==> src/rtl/alu_share_controller.sv <==
// Shares one RV32I ALU among REQS requesters: round-robin accept, timed EXEC,
// then a held response to the winner. Divide/remainder by zero is resolved locally.
module alu_share_controller #(
  parameter int unsigned N          = 32,
  parameter int unsigned REQS       = 4,
  parameter int unsigned MULDIV_LAT = 4
) (
  input  logic                clk,
  input  logic                rst_n,
  input  logic [REQS-1:0]     req_valid,
  input  logic [4*REQS-1:0]   req_op,
  input  logic [N*REQS-1:0]   req_a,
  input  logic [N*REQS-1:0]   req_b,
  output logic [REQS-1:0]     req_ready,
  output logic [REQS-1:0]     resp_valid,
  input  logic [REQS-1:0]     resp_ready,
  output logic [N-1:0]        resp_o,
  output logic [3:0]          alu_op,
  output logic [N-1:0]        alu_a,
  output logic [N-1:0]        alu_b,
  input  logic [N-1:0]        alu_o,
  output logic                busy
);

  localparam int unsigned PTR_W = (REQS > 1) ? $clog2(REQS) : 1;
  localparam int unsigned CNT_W = $clog2(MULDIV_LAT + 1);

  typedef enum logic [1:0] {S_IDLE, S_EXEC, S_RESP} state_e;

  state_e             state_q;
  logic [PTR_W-1:0]   rr_ptr_q;
  logic [PTR_W-1:0]   owner_q;
  logic [CNT_W-1:0]   cnt_q;
  logic [3:0]         op_q;
  logic [N-1:0]       a_q;
  logic [N-1:0]       b_q;
  logic [N-1:0]       res_q;
  logic [REQS-1:0]    resp_valid_q;
  logic               busy_q;

  logic [2*REQS-1:0]  rot;
  logic [PTR_W:0]     sum;
  logic               found;
  logic [PTR_W-1:0]   winner;
  logic [3:0]         w_op;
  logic [N-1:0]       w_a;
  logic [N-1:0]       w_b;
  logic [CNT_W-1:0]   w_lat;
  logic [N-1:0]       res_sel;
  logic               accept;

  // Round-robin: first valid requester at or above rr_ptr, wrapping modulo REQS.
  always_comb begin
    rot    = {req_valid, req_valid} >> rr_ptr_q;
    found  = 1'b0;
    sum    = '0;
    winner = '0;
    for (int i = 0; i < int'(REQS); i++) begin
      if (rot[i] && !found) begin
        found = 1'b1;
        sum   = (PTR_W+1)'(rr_ptr_q) + (PTR_W+1)'(i);
      end
    end
    if (sum >= (PTR_W+1)'(REQS)) begin
      sum = sum - (PTR_W+1)'(REQS);
    end
    winner = PTR_W'(sum);
  end

  always_comb begin
    w_op = '0;
    w_a  = '0;
    w_b  = '0;
    for (int i = 0; i < int'(REQS); i++) begin
      if (PTR_W'(i) == winner) begin
        w_op = req_op[4*i +: 4];
        w_a  = req_a[N*i +: N];
        w_b  = req_b[N*i +: N];
      end
    end
    w_lat = (w_op >= 4'd13) ? CNT_W'(MULDIV_LAT) : CNT_W'(1);
  end

  always_comb begin
    req_ready = '0;
    if (rst_n && state_q == S_IDLE && found) begin
      req_ready = REQS'(1) << winner;
    end
  end

  assign accept = |(req_ready & req_valid);

  // RISC-V divide-by-zero results override whatever the ALU produces.
  always_comb begin
    res_sel = alu_o;
    if (op_q == 4'd14 && b_q == '0) begin
      res_sel = '1;
    end else if (op_q == 4'd15 && b_q == '0) begin
      res_sel = a_q;
    end
  end

  always_ff @(posedge clk) begin
    if (!rst_n) begin
      state_q      <= S_IDLE;
      rr_ptr_q     <= '0;
      owner_q      <= '0;
      cnt_q        <= '0;
      op_q         <= '0;
      a_q          <= '0;
      b_q          <= '0;
      res_q        <= '0;
      resp_valid_q <= '0;
      busy_q       <= 1'b0;
    end else begin
      case (state_q)
        S_IDLE: begin
          if (accept) begin
            op_q     <= w_op;
            a_q      <= w_a;
            b_q      <= w_b;
            owner_q  <= winner;
            rr_ptr_q <= (winner == PTR_W'(REQS - 1)) ? '0 : winner + PTR_W'(1);
            cnt_q    <= w_lat;
            busy_q   <= 1'b1;
            state_q  <= S_EXEC;
          end
        end
        S_EXEC: begin
          cnt_q <= cnt_q - CNT_W'(1);
          if (cnt_q == CNT_W'(1)) begin
            res_q        <= res_sel;
            resp_valid_q <= REQS'(1) << owner_q;
            state_q      <= S_RESP;
          end
        end
        S_RESP: begin
          if (resp_ready[owner_q]) begin
            resp_valid_q <= '0;
            busy_q       <= 1'b0;
            state_q      <= S_IDLE;
          end
        end
        default: begin
          state_q <= S_IDLE;
        end
      endcase
    end
  end

  // ALU operands come straight from the operand registers, so they only move on accept.
  assign alu_op     = op_q;
  assign alu_a      = a_q;
  assign alu_b      = b_q;
  assign resp_o     = res_q;
  assign resp_valid = resp_valid_q;
  assign busy       = busy_q;

endmodule
==> config.mk <==
export PLATFORM = ihp-sg13g2
export DESIGN_NAME = alu_share_controller
export DESIGN_NICKNAME = d
export VERILOG_FILES = /design/src/rtl/alu_share_controller.sv
export SDC_FILE = /design/constraint.sdc
export NUM_CORES = 1
export LEC_CHECK = 0
export BUFFER_PORTS_ARGS = -buffer_cell sg13g2_buf_2
export CORE_ASPECT_RATIO = 0.75
export CORE_UTILIZATION = 43
export CTS_CLUSTER_DIAMETER = 120
export DETAILED_ROUTE_END_ITERATION = 10
export PLACE_DENSITY = 0.78
export REMOVE_ABC_BUFFERS = 1
export SLEW_MARGIN = 10
export SYNTH_ARGS = -nofsm -noshare
export SYNTH_HDL_FRONTEND = slang
export SYNTH_SLANG_ARGS = --single-unit
==> constraint.sdc <==
create_clock -name clk -period 1.3 [get_ports clk]
set_input_delay 0.26 -clock clk [delete_from_list [all_inputs] [get_ports clk]]
set_output_delay 0.26 -clock clk [all_outputs]
set_load 0.1 [all_outputs]
# After elaboration in Yosys (flattened, before gate mapping)
# Index checks and enable logic that the tools add are counted.
classes:
  n_addsub: 6
  multipliers: 0
  div: 0
  n_lt_le_gt_ge: 3
  eq_ne: 12
  shift: 3
  muxes: 40
  bitwise: 1
  reduce_logical: 23
op_table:
  columns: ["cell", "count"]
  rows:
  - ["32-bit two-way mux", 10]
  - ["32-bit logical NOT", 1]
  - ["4-bit two-way mux", 7]
  - ["3-bit two-way mux", 5]
  - ["2-bit two-way mux", 6]
  - ["3-bit AND reduction", 3]
  - ["4-bit equality test (second input constant)", 2]
  - ["4-bit case mux with 2 select lines", 1]
  - ["1-bit by 2-bit << shifter with 4-bit output (first input constant)", 2]
  - ["8-bit by 2-bit right shift with 4-bit output", 1]
  - ["1-bit logical AND", 7]
  - ["1-bit two-way mux", 7]
  - ["2-bit by 2-bit adder with 3-bit output (second input constant)", 2]
  - ["2-bit inequality test (second input constant)", 3]
  - ["2-bit case mux with 3 select lines", 1]
  - ["3-bit case mux with 2 select lines", 1]
  - ["2-bit AND reduction", 3]
  - ["2-bit nonzero test", 3]
  - ["4-bit bitwise AND", 1]
  - ["2-bit equality test (first input constant)", 2]
  - ["2-bit equality test (second input constant)", 2]
  - ["4-bit >= comparator (second input constant)", 1]
  - ["2-bit logical NOT", 2]
  - ["4-bit OR reduction", 1]
  - ["12 further kinds", 14]
totals:
  regBits: 114
  latch_bits: 0
  ramBits: 0
  romBits: 0
  inputBits: 314
  out_inout_bits: 109
  elab_cells: 98
  memories: 0

# Logic depth before layout (Yosys ltp)
# Gate-level depths: netlist of the first run.
logic_depth:
  ltp_word: 22
  depth_mapped: 10
  ltp_nobuf: 7

# Worst setup path after synthesis of the first run
# OpenSTA, ideal clock, no wires.
synth_timing:
  kind: "input -> output"
  startpoint: "in req_valid[2]"
  endpoint: "out req_ready[2]"
  arrival_time_ns: 1.860
  t_required_ns: 1.040
  path_slack_ns: -0.820
  stages: 8
  path_buffers: 3
  path_cell_list: "nor2b_1 -> a221oi_1 -> buf_2 -> nor2_2 -> buf_8 -> buf_2 -> inv_1 -> nor3_1"
synth_via:
  elab_chain_cells: 15
  elab_cells_between_ends: 21
  classes_between: "add/sub (1); order compare (1); shift (2); mux (10); reduce/logical (7)"
synth_rtl:
  columns: ["item", "line", "rtl"]
  rows:
  - ["from (decl)", "10", "input logic [REQS-1:0] req_valid,"]
  - ["8-bit by 2-bit right shift with 4-bit output *", "54", "rot = {req_valid, req_valid} >> rr_ptr_q;"]
  - ["1-bit two-way mux", "59", "if (rot[i] && !found) begin"]
  - ["1-bit logical NOT", "59", null]
  - ["1-bit logical AND", "59", null]
  - ["1-bit two-way mux", "59", null]
  - ["1-bit logical NOT", "59", null]
  - ["1-bit logical AND", "59", null]
  - ["1-bit two-way mux", "59", null]
  - ["1-bit logical NOT", "59", null]
  - ["1-bit logical AND", "59", null]
  - ["3-bit two-way mux", "59", null]
  - ["3-bit >= comparator or 2-bit by 1-bit subtractor with 2-bit output (tied branches)", "64, 65", null]
  - ["2-bit two-way mux", "64", "if (sum >= (PTR_W+1)'(REQS)) begin"]
  - ["1-bit by 2-bit << shifter with 4-bit output", "87", "req_ready = REQS'(1) << winner;"]
  - ["4-bit two-way mux *", "86", "if (rst_n && state_q == S_IDLE && found) begin"]
  - ["to (decl)", "14", "output logic [REQS-1:0] req_ready,"]
# Mark *: on every way between the ends. The rest lies on a longest branch, timed or not.

# Worst setup path after layout of the first run
layout_timing:
  startpoint: "reg rr_ptr_q[1]"
  endpoint: "out req_ready[2]"
layout_via:
  elab_chain_cells: 15
  elab_cells_between_ends: 24
  classes_between: "add/sub (4); order compare (1); shift (2); mux (10); reduce/logical (7)"
layout_rtl:
  columns: ["item", "line", "rtl"]
  rows:
  - ["from (decl)", "31", "logic [PTR_W-1:0] rr_ptr_q;"]
  - ["from (signal assigned)", "123", "rr_ptr_q <= (winner == PTR_W'(REQS - 1)) ? '0 : winner + PTR_W'(1);"]
  - ["8-bit by 2-bit right shift with 4-bit output", "54", null]
  - ["1-bit two-way mux", "59", null]
  - ["1-bit logical NOT", "59", null]
  - ["1-bit logical AND", "59", null]
  - ["1-bit two-way mux", "59", null]
  - ["1-bit logical NOT", "59", null]
  - ["1-bit logical AND", "59", null]
  - ["1-bit two-way mux", "59", null]
  - ["1-bit logical NOT", "59", null]
  - ["1-bit logical AND", "59", null]
  - ["3-bit two-way mux", "59", null]
  - ["3-bit >= comparator or 2-bit by 1-bit subtractor with 2-bit output (tied branches)", "64, 65", null]
  - ["2-bit two-way mux", "64", null]
  - ["1-bit by 2-bit << shifter with 4-bit output", "87", null]
  - ["4-bit two-way mux *", "86", null]
# Marks and branches as above.

==> impl_metrics.tcl, run 1 <==
set metrics [dict create \
    ff2ff_path_depth 14 \
    clk_pin_slew_ns 0.02 \
    pwr_density_cell_nw_per_um2 758 \
    yosysTopAreaCell "dfrbpq_1" \
    finalCriticalPeriod_ns 1.67 \
    grt_pass1_wl_um 61800 \
    tightestPinTransition_ns 0.259 \
    syn_inst 688 \
    clock_latency_ns 0.37 \
    r2r_start "rr_ptr_q[1]" \
    place_ws_ns -0.243 \
    p_int_mw 11.6 \
    combPwrFrac_pct 34.7 \
    dp_hpwl_um 34800 \
    die_h_um 184 \
    hold_path.class "primary input to register" \
    cts_max_level 5 \
    synthDistinctLibCells 31 \
    start_kind "register" \
    grt_start_max_net_pins 17 \
    synthTopCellsByArea "dfrbpq_1, mux4_1, nand2_1" \
    finalWorstSetupSlack_ns -0.367 \
    switching_share_pct 31.0 \
    fin_util_pct 77.9 \
    die_x_um 233 \
    routed_wl_um 45300 \
    whs_endpoint "resp_o[13]" \
    dieArea_um2 42800 \
    fin_crit_sh_pct 128 \
    final.setup_skew_ns 0.00693 \
    syn_area_um2 12700 \
    yosys_warnings 1 \
    drtIter0Drc 567 \
    grt.total_usage_pct 12.7 \
    syn2layout_area_growth_pct 74.8 \
    drive_above_1_share_pct 46.7 \
    port_buffers 422 \
    critPathTopFamily "buffers and inverters" \
    outcome "finished with violations" \
    crit_type "register to output pin" \
    via_count 7982 \
    start_util_pct 44.6 \
    finalNetCount 1732 \
    rsz0062_at_grt "true" \
    min_path_cells 4 \
    diodes 0 \
    drtAntennaViolNets 0 \
    synthFlopType "dfrbpq_1" \
    p_sw_mw 5.20 \
    cts_tree "built" \
    clk_root_buffer_cell "buf_8" \
    holdWs_ns 0.153 \
    cp_slowest_cell "dfrbpq_2" \
    cp_cell_sequence "nand2_2 -> buf_2 -> a21oi_2 -> nor3_2 -> buf_8 -> buf_16 -> nor3_2 -> buf_2 -> buf_16" \
    p_seq_share_pct 34.6 \
    vias_per_cell 5.58 \
    yosysTopAreaCellShare_pct 44.1 \
    slew-limit-headroom_pct 89.7 \
    drt_pre_antenna_iters 5 \
    cp_max_fo 4 \
    pwr-share-clk_pct 30.7 \
    ys_seq_area_share_pct 44.1 \
    overflow 0 \
    ir_drop_mv 11.3 \
    violations "fanout limit, setup timing" \
    synth.avg_cell_area_um2 18.4 \
    p_leak_nw 639 \
    critPathRequiredTime_ns 1.04 \
    grt_pass1_vias 8055 \
    holdBufCountCts 0 \
    top_level_ports 423 \
    tap_cells 0 \
    clk_path_buf_depth 3 \
    synth_seq_cells 114 \
    num_rows 38 \
    numCtsBuffers 49 \
    max_freq_mhz 600 \
    finalHoldViolCount 0 \
    routedWlPerCell_um 31.6 \
    drv_slew 0 \
    drc_errors 0 \
    antenna_found_initial 0 \
    hp-start "alu_o[13]" \
    critPathCaptureType "output pin" \
    r2r-end "rr_ptr_q[1]" \
    cpPeakStageDelay_ns 0.21 \
    core_area_um2 28400 \
    cts_sinks 114 \
    gp_congestion 0.653 \
    crit_buf_inv 5 \
    worstPathArrival_ns 1.41 \
    cap_viol_max_count 0 \
    finalSetupViolCount 86 \
    r2r_slack_ns -0.31 \
    drv_fanout 1 \
]
[layout make-up]
| class | count | area [µm²] |
|---|---|---|
| inverters | 9 | 52.6 |
| repair buffers | 629 | 7410 |
| clock inverters | 14 | 76.2 |
| tie cells | 114 | 827 |
| flip-flops and latches | 114 | 5590 |
| fillers | 1084 | 6270 |
| clock buffers | 49 | 1500 |
| multi-input cells | 501 | 6680 |
[stage by stage]
step | area (µm²) | power, mW | setup TNS, ns | cells
global route | 22100 | 17.3 | -23.30 | 1430
detailed placement | 18600 | 10.9 | -17.21 | 1326
CTS | 21000 | 16.2 | -7.88 | 1405
floorplan | 12800 | 9.42 | -148.84 | 738
finish | 22100 | 16.8 | -14.47 | 1430
global placement | 18600 | 10.9 | -15.35 | 1326
[worst reg2reg max path, stage delays in order (launching register included)]
cell and delay, ns:
dfrbpq_2 0.21, nand2_2 0.07, a221oi_1 0.22, nor2_2 0.11, buf_8 0.10, buf_1 0.08
buf_8 0.08, buf_8 0.09, buf_8 0.08, buf_8 0.07, buf_8 0.07, xnor2_1 0.08
nand2_1 0.08, o21ai_1 0.07, and2_1 0.11
[worst max path at each step]
stage | startpoint | to | slack [ns] | cells past startpoint
after floorplan | req_valid[0] | req_ready[1] | -2.38 | 5
after global placement | alu_b[28] | resp_o[8] | -0.24 | 9
after detailed placement | req_valid[2] | alu_a[6] | -0.24 | 10
after CTS | rr_ptr_q[1] | req_ready[0] | -0.33 | 9
after global routing | rr_ptr_q[1] | req_ready[0] | -0.45 | 7
final | rr_ptr_q[1] | req_ready[2] | -0.37 | 9
[routing by layer]
metal	part of all wire (%)	wire length, µm	GRT usage, %	vias to the layer above
Metal4	4.2	1880	0.134	2
Metal5	0	0	0	-
Metal3	40	18000	19.3	259
Metal1	-	-	-	4033
Metal2	56	25300	33.0	3688
[cell usage in the layout (no fill, tap or decap), drive strengths merged]
cell type and instances:
and3 1, nand2 148, a21o 2, nor2b 8
mux4 69, a21oi 39, nand4 1, nor4 10
tiehi 114, nor3 8, inv 23, nand3b 2
dfrbpq 114, o21ai 76, buf 678, nand3 71
a221oi 4, nand2b 36, a22oi 5, or3 1
nor2 10, and2 8, xnor2 2
[Yosys cell counts (all sizes together) (4+ instances only)]
library cell / number
dfrbpq: 114
buf: 63
nand2b: 36
inv: 9
a221oi: 4
nor2: 10
nor2b: 8
and2: 8
nand2: 148
mux4: 69
nor3: 8
a21oi: 39
nand3: 71
nor4: 10
a22oi: 5
o21ai: 76
[power by group through the flow]
stage	clock [mW]	sequential, mW	combinational (mW)
after floorplan	0	7.58	1.84
after global placement	0	5.79	5.06
after detailed placement	0	5.82	5.12
after CTS	5.16	5.80	5.24
after global routing	5.38	5.86	6.07
final	5.15	5.81	5.83
[cells by family after synthesis]
family,synth area share (%)
xor gates and xnor gates,0.229
DFF,44.1
other,0.0573
buffers and inverters,5.49
and+or+nand+nor,20.0
AOI/OAI and AO/OA,9.37
muxes,20.8
[sequential cells by signal, indices dropped and copies added (netlist names)]
signal      flops
alu_a          32
alu_b          32
resp_o         32
alu_op          4
resp_valid      4
cnt_q           3
owner_q         2
rr_ptr_q        2
state_q         2
busy            1
[repair_timing]
| item | 4_1_cts | 5_1_grt |
|---|---|---|
| setup endpoints to repair | 85 | 106 |
| pin swaps | 46 | 53 |
| gates resized for setup | 71 | 146 |
| setup buffers | 17 | 34 |
No activity file was read; power rests on OpenSTA's default activity.
==> inputs of run 2 (changes only) <==
- BUFFER_PORTS_ARGS: -buffer_cell sg13g2_buf_2 -> default
- CORE_UTILIZATION: 43 -> 57
- DONT_BUFFER_PORTS: default -> 1
- PLACE_DENSITY: 0.78 -> 0.77
==> run 2 against run 1 <==
The run still ends with fanout limit, setup timing unresolved. Combinational power is 6.0% lower. Fmax is 10% lower. Global-route usage is 4.0 points higher. Setup slack worse by 0.19 ns. Die area is 21% lower. Flip-flop and latch count stayed put.
==> impl_metrics.tcl, run 2 (synthesis results as in run 1) <==
set metrics [dict create \
    dp_hpwl_um 30100 \
    clk_path_buf_depth 3 \
    start_kind "register" \
    tap_cells 0 \
    slew-limit-headroom_pct 79.9 \
    die_x_um 207 \
    cp_cell_sequence "nand2_2 -> buf_1 -> a21oi_2 -> nor3_2 -> buf_2 -> buf_8 -> mux4_1 -> o21ai_1 -> o21ai_1 -> a221oi_1" \
    cap_viol_max_count 0 \
    holdBufCountCts 0 \
    dieArea_um2 34000 \
    crit_path_frequent_cell "o21ai_1" \
    max_freq_mhz 539 \
    syn2layout_area_growth_pct 47.7 \
    drtAntennaViolNets 0 \
    antenna_found_initial 0 \
    grt_pass1_wl_um 62200 \
    cpPeakStageDelay_ns 0.28 \
    place_ws_ns -0.284 \
    drv_fanout 1 \
    grt_start_max_net_pins 118 \
    grt.total_usage_pct 16.8 \
    finalNonFillerCells 1058 \
    finalCriticalPeriod_ns 1.85 \
    finalHoldViolCount 0 \
    die_h_um 164 \
    critPathCaptureType "register" \
    fin_crit_sh_pct 143 \
    cts_sinks 114 \
    outcome "finished with violations" \
    cp_max_fo 5 \
    start_util_pct 59.1 \
    core_area_um2 21400 \
    ir_drop_mv 17.5 \
    grt_pass1_vias 7172 \
    hold_path.class "primary input to register" \
    rsz0062_at_grt "true" \
    numCtsBuffers 49 \
    finalPower_mw 16.7 \
    cts_tree "built" \
    gp_congestion 0.688 \
    fill_cells 549 \
    layout_common_cells "tiehi, dfrbpq_1, buf_1" \
    p_leak_nw 399 \
    regArea_um2 5590 \
    place_area_um2 15300 \
    crit_type "register to register" \
    overflow 0 \
    clk_pin_slew_ns 0.03 \
    port_buffers 0 \
    finalNetCount 1360 \
    critPathRequiredTime_ns 1.49 \
    fin_area_um2 18700 \
    routed_wl_um 51500 \
    drtIter0Drc 1020 \
    drv_slew 0 \
    setup-tns-final_ns -19.62 \
    final_common_cell "tiehi" \
    violations "fanout limit, setup timing" \
    num_rows 33 \
    drt_pre_antenna_iters 5 \
    clk_root_buffer_cell "buf_8" \
    worstPathArrival_ns 2.04 \
    vias_per_cell 7.70 \
    finalWorstSetupSlack_ns -0.554 \
    via_count 8145 \
    multi_input_area_um2 6720 \
    finalSetupViolCount 109 \
    tightestPinTransition_ns 0.503 \
    pwr_density_cell_nw_per_um2 894 \
    drive_above_1_share_pct 28.1 \
    final.setup_skew_ns 0.0151 \
    cp_slowest_cell "mux4_1" \
    top_level_ports 423 \
    drc_errors 0 \
    routedWlPerCell_um 48.7 \
    dp_cells 946 \
    cts_max_level 5 \
    clock_latency_ns 0.37 \
    diodes 0 \
]
run 2: stage by stage:
step | hold slack [ns] | utilization, %
6_report | 0.0101 | 87.3
2_1_floorplan | 0.292 | -
3_5_place_dp | 0.301 | 71.4
4_1_cts | 0.0362 | 83.8
5_1_grt | 0.0370 | 87.3
3_3_place_gp | 0.281 | 71.3
run 2: final cells by class:
class / count / share of cell area, %
multi-input cells: 501 / 35.9
flip-flops and latches: 114 / 29.9
repair buffers: 257 / 21.0
clock buffers: 49 / 8.04
tie cells: 114 / 4.42
clock inverters: 14 / 0.407
inverters: 9 / 0.272
run 2: where the power goes:
part | total, mW | internal, mW | switching (mW)
Sequential | 6.01 | 5.53 | 0.478
Combinational | 5.48 | 2.10 | 3.38
Clock | 5.24 | 3.68 | 1.56
run 2: layer usage:
layer | GRT usage (%) | vias to the layer above | part of all wire, % | wire length (µm)
Metal1 | - | 3279 | - | -
Metal2 | 43.9 | 3968 | 48 | 24600
Metal3 | 23.3 | 852 | 38 | 19500
Metal4 | 2.39 | 46 | 14 | 7190
Metal5 | 0 | - | 0.48 | 246
run 2: path summary, 6_finish.rpt:
path	startpoint	to	slack (ns)	cells after the start
max	rr_ptr_q[1]	cnt_q[0]	-0.55	10
min	rst_n	owner_q[0]	0.01	1
max reg2reg	rr_ptr_q[1]	cnt_q[0]	-0.55	10
min reg2reg	alu_a[29]	alu_a[29]	0.32	2
run 2: worst max-delay path, delay by kind of cell (launching register included):
family	cells	cell delay, ns
and+or+nand+nor	2	0.19
muxes	1	0.28
DFF	1	0.21
buffers and inverters	3	0.33
AOI/OAI and AO/OA	4	0.67
run 2: what timing repair did:
item / CTS / global route
setup endpoints to repair: 74 / 114
setup buffers: 30 / 28
resized for setup: 98 / 83
pin swaps: 49 / 26
==> inputs of run 3 (changes only) <==
- CORE_UTILIZATION: 57 -> 60
- SETUP_SLACK_MARGIN: default -> 0.02
- clock period: 1.3 -> 2.2 ns (I/O delays scaled with it)
==> run 3 against run 2 <==
Combinational power is 67% lower. Wire length is 32% lower. Register-to-register slack better by 0.95 ns. Clock power is 43% lower. Clock-buffer cell count stayed put. Flip-flop and latch count stayed put. Critical path depth is 5 lower. Sequential power is 32% lower. Die area is 4.1% lower. The run ends with fanout limit unresolved. Non-clock buffer count is 140 lower. Via count is 24% lower. Clock skew is 0.0083 ns lower.
==> impl_metrics.tcl, run 3 (synthesis results as in run 1) <==
set metrics [dict create \
    outcome "finished with violations" \
    violations "fanout limit" \
    via_count 6154 \
    max_freq_mhz 504 \
    antenna_found_initial 0 \
    drive_above_1_share_pct 8.17 \
    grt.total_usage_pct 13.9 \
    startpoint "rr_ptr_q[1]" \
    crit_end "req_ready[0]" \
    finalNonFillerCells 918 \
    numCtsBuffers 49 \
    setup-tns-final_ns 0 \
    core_area_um2 20200 \
    fin_util_pct 76.3 \
    drv_fanout 1 \
    grt_start_max_net_pins 118 \
    drc_errors 0 \
    r2r_start "rr_ptr_q[1]" \
    ff2ff_path_depth 10 \
    routedWlPerCell_um 37.9 \
    grt_pass1_wl_um 50700 \
    diodes 0 \
    drtAntennaViolNets 0 \
    final.setup_skew_ns 0.00680 \
    final_common_cell "nand2_1" \
    tightestPinTransition_ns 0.513 \
    ir_drop_mv 13.1 \
    dieArea_um2 32600 \
    finalSetupViolCount 0 \
    overflow 0 \
    clk_path_buf_depth 3 \
    finalNetCount 1220 \
    critPathCaptureType "output pin" \
    cts_max_level 5 \
    multi_input_area_um2 6380 \
    syn2layout_area_growth_pct 21.7 \
    tap_cells 0 \
    grt_pass1_vias 6240 \
    rsz0062_at_grt "false" \
    dp_hpwl_um 28800 \
    gp_congestion 0.680 \
    finalCriticalPeriod_ns 1.98 \
    slew-limit-headroom_pct 79.5 \
    cts_tree "built" \
    critPathRequiredTime_ns 1.76 \
    cp_max_fo 6 \
    postCtsSetupRepairBufs 0 \
    place_area_um2 13800 \
    pwr_density_cell_nw_per_um2 576 \
    fin_crit_sh_pct 90.2 \
    clock_latency_ns 0.36 \
    worstPathArrival_ns 1.54 \
    holdWs_ns 0.180 \
    fin_area_um2 15400 \
    crit_type "register to output pin" \
    layout_common_cells "nand2_1, dfrbpq_1, tiehi" \
    clk_pin_slew_ns 0.02 \
    start_kind "register" \
    finalPower_mw 8.88 \
    routed_wl_um 34800 \
    num_rows 32 \
    drtIter0Drc 409 \
    p_leak_nw 414 \
    hold_path.class "primary input to register" \
    regArea_um2 5580 \
    die_x_um 203 \
    finalWorstSetupSlack_ns 0.215 \
    drv_slew 0 \
    clk_root_buffer_cell "buf_8" \
    fill_cells 841 \
    port_buffers 0 \
    vias_per_cell 6.70 \
    place_ws_ns 0.211 \
    cts_sinks 114 \
    dp_cells 855 \
    r2r-end "alu_a[5]" \
    cap_viol_max_count 0 \
    holdBufCountCts 0 \
    start_util_pct 62.7 \
    drt_pre_antenna_iters 4 \
    top_level_ports 423 \
    r2r_slack_ns 0.40 \
    post_cts_resized 0 \
    finalHoldViolCount 0 \
    die_h_um 161 \
]
## run 3: cell types whose count changed in the layout (fill, tap and decap cells not counted), moves of 4 or more
cell | before | now
dfrbpq_1 | 110 | 114
buf_2 | 77 | 10
buf_16 | 44 | 16
a21oi_2 | 11 | 1
nand2_2 | 54 | 1
nor4_1 | 3 | 9
dfrbpq_2 | 4 | 0
buf_8 | 83 | 39
a21oi_1 | 28 | 38
nand2_1 | 94 | 147
nor4_2 | 7 | 1
## run 3: power breakdown
part,switching (mW),internal [mW]
clock,0.844,2.17
sequential,0.816,3.26
combinational,1.08,0.706
total,2.74,6.14
## run 3: how the worst min path moves through the flow
stage	startpoint	end	slack [ns]	cells past startpoint
2_1_floorplan	rr_ptr_q[0]	rr_ptr_q[0]	0.29	2
3_3_place_gp	rr_ptr_q[0]	rr_ptr_q[0]	0.32	2
3_5_place_dp	rr_ptr_q[0]	rr_ptr_q[0]	0.33	2
4_1_cts	rst_n	resp_o[26]	0.19	2
5_1_grt	rst_n	resp_o[25]	0.20	2
6_report	rst_n	resp_o[25]	0.18	2
## run 3: area by class of cell
type                            count  area share [%]
Multi-Input combinational cell    501            41.4
Sequential cell                   114            36.2
Clock buffer                       49            9.76
Timing Repair Buffer              117            6.45
Tie cell                          114            5.37
Clock inverter                     14           0.494
Inverter                            9           0.318
## run 3: layer usage
metal / vias to the layer above / track usage [%] / wire length [µm]
Metal5: - / 0 / 0
Metal4: 0 / 1.32 / 1950
Metal2: 2934 / 35.6 / 18300
Metal1: 2981 / - / -
Metal3: 239 / 20.5 / 14600
## run 3: critical path, stage by stage, from the launching register on
cell and delay [ns]:
dfrbpq_1 0.24, nand2_2 0.08, a221oi_1 0.32, nor2_2 0.17
nor3_1 0.21, buf_8 0.16
